## src/rtl/down_sampler_pkg.sv

```systemverilog
// Purpose: shared constants for the down_sampler decimator (sample width, decimation factors).
// Latency: n/a (constants only).
// Backpressure: n/a (constants only).
package down_sampler_pkg;

    // Default sample width. Samples are unsigned.
    localparam int DS_DATA_WIDTH = 16;

    // Decimation factors and their log2 values. Each stage averages
    // 2**LOG2 consecutive samples, so the division is a right shift.
    localparam int DS2_N    = 2;
    localparam int DS4_N    = 4;
    localparam int DS8_N    = 8;
    localparam int DS2_LOG2 = 1;
    localparam int DS4_LOG2 = 2;
    localparam int DS8_LOG2 = 3;

    // Width of the shared phase counter. It must cover the largest factor.
    localparam int DS_CNT_WIDTH = DS8_LOG2;

endpackage

```

## src/rtl/decim_avg.sv

```systemverilog
// Purpose: one boxcar-average stage that sums raw samples and emits floor(sum / 2**LOG2_N) when a group closes.
// Latency: the output register updates on the edge that samples the last sample of a group.
// Backpressure: none; one sample is consumed on every edge.
//
// Ports:
//   i_clk      rising-edge clock
//   i_rst      asynchronous active-low reset; clears the accumulator and the output
//   i_data     unsigned input sample
//   i_boundary high on the edge that carries the last sample of a group
//   o_avg      registered floor mean of the most recent complete group
module decim_avg
    import down_sampler_pkg::*;
#(
    parameter int DATA_WIDTH = DS_DATA_WIDTH,
    parameter int LOG2_N     = 1
) (
    input  logic                  i_clk,
    input  logic                  i_rst,
    input  logic [DATA_WIDTH-1:0] i_data,
    input  logic                  i_boundary,
    output logic [DATA_WIDTH-1:0] o_avg
);

    localparam int ACC_WIDTH = DATA_WIDTH + LOG2_N;

    logic [ACC_WIDTH-1:0] acc;
    logic [ACC_WIDTH-1:0] sum;

    // acc holds at most N-1 samples when the current sample is added, so
    // N full-scale samples still fit in ACC_WIDTH bits without wrapping.
    assign sum = acc + ACC_WIDTH'(i_data);

    always_ff @(posedge i_clk or negedge i_rst) begin
        if (!i_rst) begin
            acc   <= '0;
            o_avg <= '0;
        end else if (i_boundary) begin
            // Dropping the low LOG2_N bits gives the truncating division.
            o_avg <= sum[ACC_WIDTH-1:LOG2_N];
            acc   <= '0;
        end else begin
            acc   <= sum;
        end
    end

endmodule

```

## src/rtl/down_sampler.sv

```systemverilog
// Purpose: streaming decimator producing floor-mean averages at 1/2, 1/4 and 1/8 of the input rate.
// Latency: each output updates right after the edge that samples the last sample of its group, and holds until the next group closes.
// Backpressure: none; i_data is consumed on every rising edge.
//
// Ports:
//   i_clk   rising-edge clock
//   i_rst   asynchronous active-low reset
//   i_data  unsigned input sample
//   o_ds2   floor mean of each group of 2 samples
//   o_ds4   floor mean of each group of 4 samples
//   o_ds8   floor mean of each group of 8 samples
module down_sampler
    import down_sampler_pkg::*;
#(
    parameter int DATA_WIDTH = DS_DATA_WIDTH
) (
    input  logic                  i_clk,
    input  logic                  i_rst,
    input  logic [DATA_WIDTH-1:0] i_data,
    output logic [DATA_WIDTH-1:0] o_ds2,
    output logic [DATA_WIDTH-1:0] o_ds4,
    output logic [DATA_WIDTH-1:0] o_ds8
);

    logic [DS_CNT_WIDTH-1:0] cnt;
    logic                    bnd2;
    logic                    bnd4;
    logic                    bnd8;

    // The phase counter restarts at 0 on reset release, so every group is
    // aligned to the first sample after release and a partial group
    // interrupted by reset is discarded.
    always_ff @(posedge i_clk or negedge i_rst) begin
        if (!i_rst) begin
            cnt <= '0;
        end else begin
            cnt <= cnt + 1'b1;
        end
    end

    // A group closes when the low log2(N) counter bits are all ones.
    assign bnd2 = cnt[0];
    assign bnd4 = &cnt[1:0];
    assign bnd8 = &cnt;

    // Each stage sums raw samples on its own so that truncation errors do
    // not compound from one stage to the next.
    decim_avg #(
        .DATA_WIDTH (DATA_WIDTH),
        .LOG2_N     (DS2_LOG2)
    ) u_ds2 (
        .i_clk      (i_clk),
        .i_rst      (i_rst),
        .i_data     (i_data),
        .i_boundary (bnd2),
        .o_avg      (o_ds2)
    );

    decim_avg #(
        .DATA_WIDTH (DATA_WIDTH),
        .LOG2_N     (DS4_LOG2)
    ) u_ds4 (
        .i_clk      (i_clk),
        .i_rst      (i_rst),
        .i_data     (i_data),
        .i_boundary (bnd4),
        .o_avg      (o_ds4)
    );

    decim_avg #(
        .DATA_WIDTH (DATA_WIDTH),
        .LOG2_N     (DS8_LOG2)
    ) u_ds8 (
        .i_clk      (i_clk),
        .i_rst      (i_rst),
        .i_data     (i_data),
        .i_boundary (bnd8),
        .o_avg      (o_ds8)
    );

endmodule

```

## config.mk

```make
export PLATFORM = asap7
export DESIGN_NAME = down_sampler
export DESIGN_NICKNAME = d
export VERILOG_FILES = /design/src/rtl/down_sampler_pkg.sv /design/src/rtl/decim_avg.sv /design/src/rtl/down_sampler.sv
export SDC_FILE = /design/constraint.sdc
export NUM_CORES = 1
export LEC_CHECK = 0
export BUFFER_PORTS_ARGS = -buffer_cell BUFx2_ASAP7_75t_R
export CORE_ASPECT_RATIO = 0.5
export CORE_UTILIZATION = 61
export CORNER = BC
export CTS_BUF_LIST = BUFx4_ASAP7_75t_R BUFx8_ASAP7_75t_R BUFx16f_ASAP7_75t_R
export CTS_CLUSTER_SIZE = 14
export DETAILED_ROUTE_END_ITERATION = 6
export GPL_TIMING_DRIVEN = 0
export PLACE_DENSITY = 0.89
export SLEW_MARGIN = 20
export SYNTH_ARGS = -nofsm -noshare
export SYNTH_HDL_FRONTEND = slang
export SYNTH_SLANG_ARGS = --single-unit
```

## constraint.sdc

```tcl
# times in ps, capacitances in fF
create_clock -name i_clk -period 630 [get_ports i_clk]
set_input_delay 126 -clock i_clk [delete_from_list [all_inputs] [get_ports i_clk]]
set_output_delay 126 -clock i_clk [all_outputs]
set_load 2 [all_outputs]
```

==> out/qor.tcl <==
set qor(status) {complete, no violations}
set qor(final.setup.tns_ps) 0
set qor(synthesis.area_per_instance_sq_um) 0.143
set qor(design.die.area_sq_um) 222
set qor(htree_levels) 3
set qor(routed_via_density) 6.96
set qor(drt_first_iter_violations) 198
set qor(required_arrival_time_at_the_worst_endpoint_ps) 667
set qor(num_io_pins) 66
set qor(seqCellArea_sq_um) 39.8
set qor(worstHoldPathType) {flip-flop to flip-flop}
set qor(antenna_cells_inserted) 0
set qor(dr_wl_m3_microns) 837
set qor(clkLatencyLatePin_ps) 52
set qor(period_minus_slack_ps) 355
set qor(path_cells) {BUFx2, INVx1, OR2x2, FAx1, MAJx2, OA211x2, OR3x1, AO221x1, AOI21x1, OR2x2, AND3x2}
set qor(cts_tree) {built}
set qor(fillers) 745
set qor(drt_wl_total_microns) 1780
set qor(drive_gt1_share_pct) 46.4
set qor(ant_nets) 0
set qor(rows) 33
set qor(path_class) {primary input to flip-flop}
set qor(worst-path-buf-inv) 2
set qor(multiInputGateArea_sq_um) 54.4
set qor(element_type_at_the_critical_path_end) {flip-flop}
set qor(mappedNetlistArea_sq_um) 100
set qor(ys_seq_elements) 105
set qor(hold_fails_final_rpt) 0
set qor(max-vdd-ir-drop_uv) 2350
set qor(die_width_microns) 20.1
set qor(hold_ws_ps) 41.6
set qor(synth-seq-area-share_pct) 39.8
set qor(wirelength_m2_microns) 698
set qor(clkSlewWorstSetupHoldPaths_ps) 27
set qor(setup_viol_count_final) 0
set qor(final_min_period_over_clock_period_pct) 56.3
set qor(grt_start_max_net_pins) 43
set qor(fmax_ghz) 2.82
set qor(synth-async-reset-ratio_pct) 100
set qor(stdcell_area_sq_um) 113
set qor(max_cap_violations) 0
set qor(residual_drc_count) 0
set qor(synthesis.yosys.warnings) 1
set qor(critical-path-top-cell-by-count) {OR2x2_ASAP7_75t_R}
set qor(cpPeakStageDelay_ps) 30
set qor(die_h_microns) 11.1
set qor(cts_made_buffers) 9
set qor(finish.net_count) 894
set qor(highest_layer) {M5}
set qor(first_global_vias) 6082
set qor(worst_slew_margin_rel_pct) 74.8
set qor(placed_area_sq_um) 111
set qor(cts.repair.resized) 0
set qor(grt_first_pass_wirelength_microns) 2940
set qor(postCtsHoldBufs) 0
set qor(critical_path.top_delay_family) {simple AND/OR/NAND/NOR gates}
set qor(core-area_sq_um) 161
set qor(initial_utilization_pct) 62.1
set qor(fin_worst_skew_ps) 6.39
set qor(cts.root.buffer_cell) {BUFx4_ASAP7_75t_R}
set qor(postCtsSetupRepairBufs) 0
set qor(ys_types) 37
set qor(unrepaired_setup_endpoints_after_global_routing) {false}
set qor(vias) 6572
set qor(detail_route.first_pass.iterations) 3
set qor(dpl.hpwl_microns) 1430
set qor(m4_length_microns) 192
set qor(setup.worst_path.start_class) {primary input}
set qor(power_leakage_uw) 0.0652
set qor(syn_to_final_growth_pct) 13.3
set qor(synth-main-ff-cell) {DFFASRHQNx1_ASAP7_75t_R}
set qor(power_per_cell_area_mw_per_mm2) 7420
set qor(transition_at_the_pin_with_the_smallest_max_transition_slack_ps) 80.7
set qor(cts.sink_count) 105
set qor(post_drt_wl_per_cell_microns) 1.88
set qor(utilization_after_layout_pct) 70.4
set qor(place.port_buffers) 57
set qor(total_congestion_overflow) 0
set qor(critical_path_peak_fanout) 7
set qor(globalRouteTotalUtil_pct) 10.1
set qor(worst_ep_arrival_time_ps) 392
set qor(postSynthCellCount) 699
set qor(clock_path_buffers) 2
set qor(maxSlewViolCount) 0
set qor(finalWeightedCongestion) 0.602
set qor(cp_slowest_cell) {MAJx2_ASAP7_75t_R}
-- metal layers --
| layer | global-route usage [%] | vias to the layer above |
|---|---|---|
| M1 | - | 2460 |
| M2 | 25.6 | 3626 |
| M3 | 19.7 | 430 |
| M4 | 2.26 | 56 |
| M5 | 2.04 | 0 |
| M6 | 0 | 0 |
| M7 | 0 | - |
-- worst paths after layout --
path / from / to / depth (start not counted) / slack (ps)
min reg2reg: cnt[0] / cnt[0] / 0 / 42
max in group asynchronous: i_rst / u_ds2.acc[5] / 3 / 458
min: cnt[0] / cnt[0] / 0 / 42
max: i_data[0] / u_ds8.acc[17] / 11 / 275
min in group asynchronous: i_rst / u_ds8.o_avg[14] / 1 / 78
max reg2reg: u_ds4.acc[0] / u_ds4.acc[17] / 10 / 342
-- placed cells by master (no fill, tap or decap), types with 11 or more instances in the layout --
master / netlist / final
AND2x2_ASAP7_75t_R: 112 / 112
AO21x1_ASAP7_75t_R: 52 / 52
BUFx2_ASAP7_75t_R: 18 / 74
DFFASRHQNx1_ASAP7_75t_R: 105 / 105
INVx1_ASAP7_75t_R: 92 / 92
MAJx2_ASAP7_75t_R: 38 / 38
NAND2x1_ASAP7_75t_R: 38 / 38
NOR2x1_ASAP7_75t_R: 20 / 20
OA21x2_ASAP7_75t_R: 28 / 28
OR2x2_ASAP7_75t_R: 20 / 20
OR3x1_ASAP7_75t_R: 11 / 11
TIEHIx1_ASAP7_75t_R: 1 / 105
XNOR2x2_ASAP7_75t_R: 63 / 63
XOR2x2_ASAP7_75t_R: 22 / 22
-- where the power goes --
group          leakage [uW]  switching [uW]  internal, uW
Clock               0.00141            92.0          55.8
Combinational        0.0514             170           209
Sequential           0.0124            24.4           291
Total                0.0652             286           555
-- Yosys cell counts, drive strengths merged, types with 8 or more instances --
master / count / area, sq um
AND2: 112 / 9.80
AND3: 8 / 0.714
AO21: 52 / 4.55
BUF: 22 / 1.84
DFFASRHQN: 105 / 39.8
INV: 93 / 4.08
MAJ: 38 / 4.99
NAND2: 38 / 3.32
NOR2: 20 / 1.75
OA21: 28 / 2.86
OAI21: 8 / 0.933
OR2: 20 / 1.75
OR3: 11 / 0.962
XNOR2: 67 / 10.8
XOR2: 23 / 3.70
-- cell type report --
class	count	area share, %
inverter	93	3.60
tap	66	1.70
clock buffer	11	1.12
timing repair buffer	59	4.24
multi-input combinational	478	47.9
sequential	105	35.1
clock inverter	5	0.656
buffer	22	1.62
tie	105	4.05
-- logic make-up (layout without fill, tap and decap cells) --
| kind of cell | Yosys count | in the layout | synth area share (%) |
|---|---|---|---|
| compound gates | 128 | 128 | 14.9 |
| buf+inv | 115 | 190 | 5.91 |
| other cells | 1 | 105 | 0.0437 |
| simple gates | 219 | 219 | 19.4 |
| xor+xnor | 90 | 90 | 14.5 |
| fa+ha+maj | 41 | 41 | 5.59 |
| flops | 105 | 105 | 39.8 |
-- stage by stage --
stage | power (uW) | setup WS [ps] | std cells
floorplan | 614 | 266 | 803
finish | 842 | 275 | 944
global placement | 696 | 228 | 926
global route | 871 | 268 | 944
detailed placement | 701 | 225 | 928
CTS | 845 | 278 | 944
-- sequential cells by signal, summed over array words and instances (netlist names) --
| name | count |
|---|---|
| cnt | 3 |
| u_ds8.acc | 19 |
| u_ds2.o_avg | 16 |
| u_ds4.o_avg | 16 |
| u_ds4.acc | 18 |
| u_ds2.acc | 17 |
| u_ds8.o_avg | 16 |
Power figures use the tool's default switching activity.
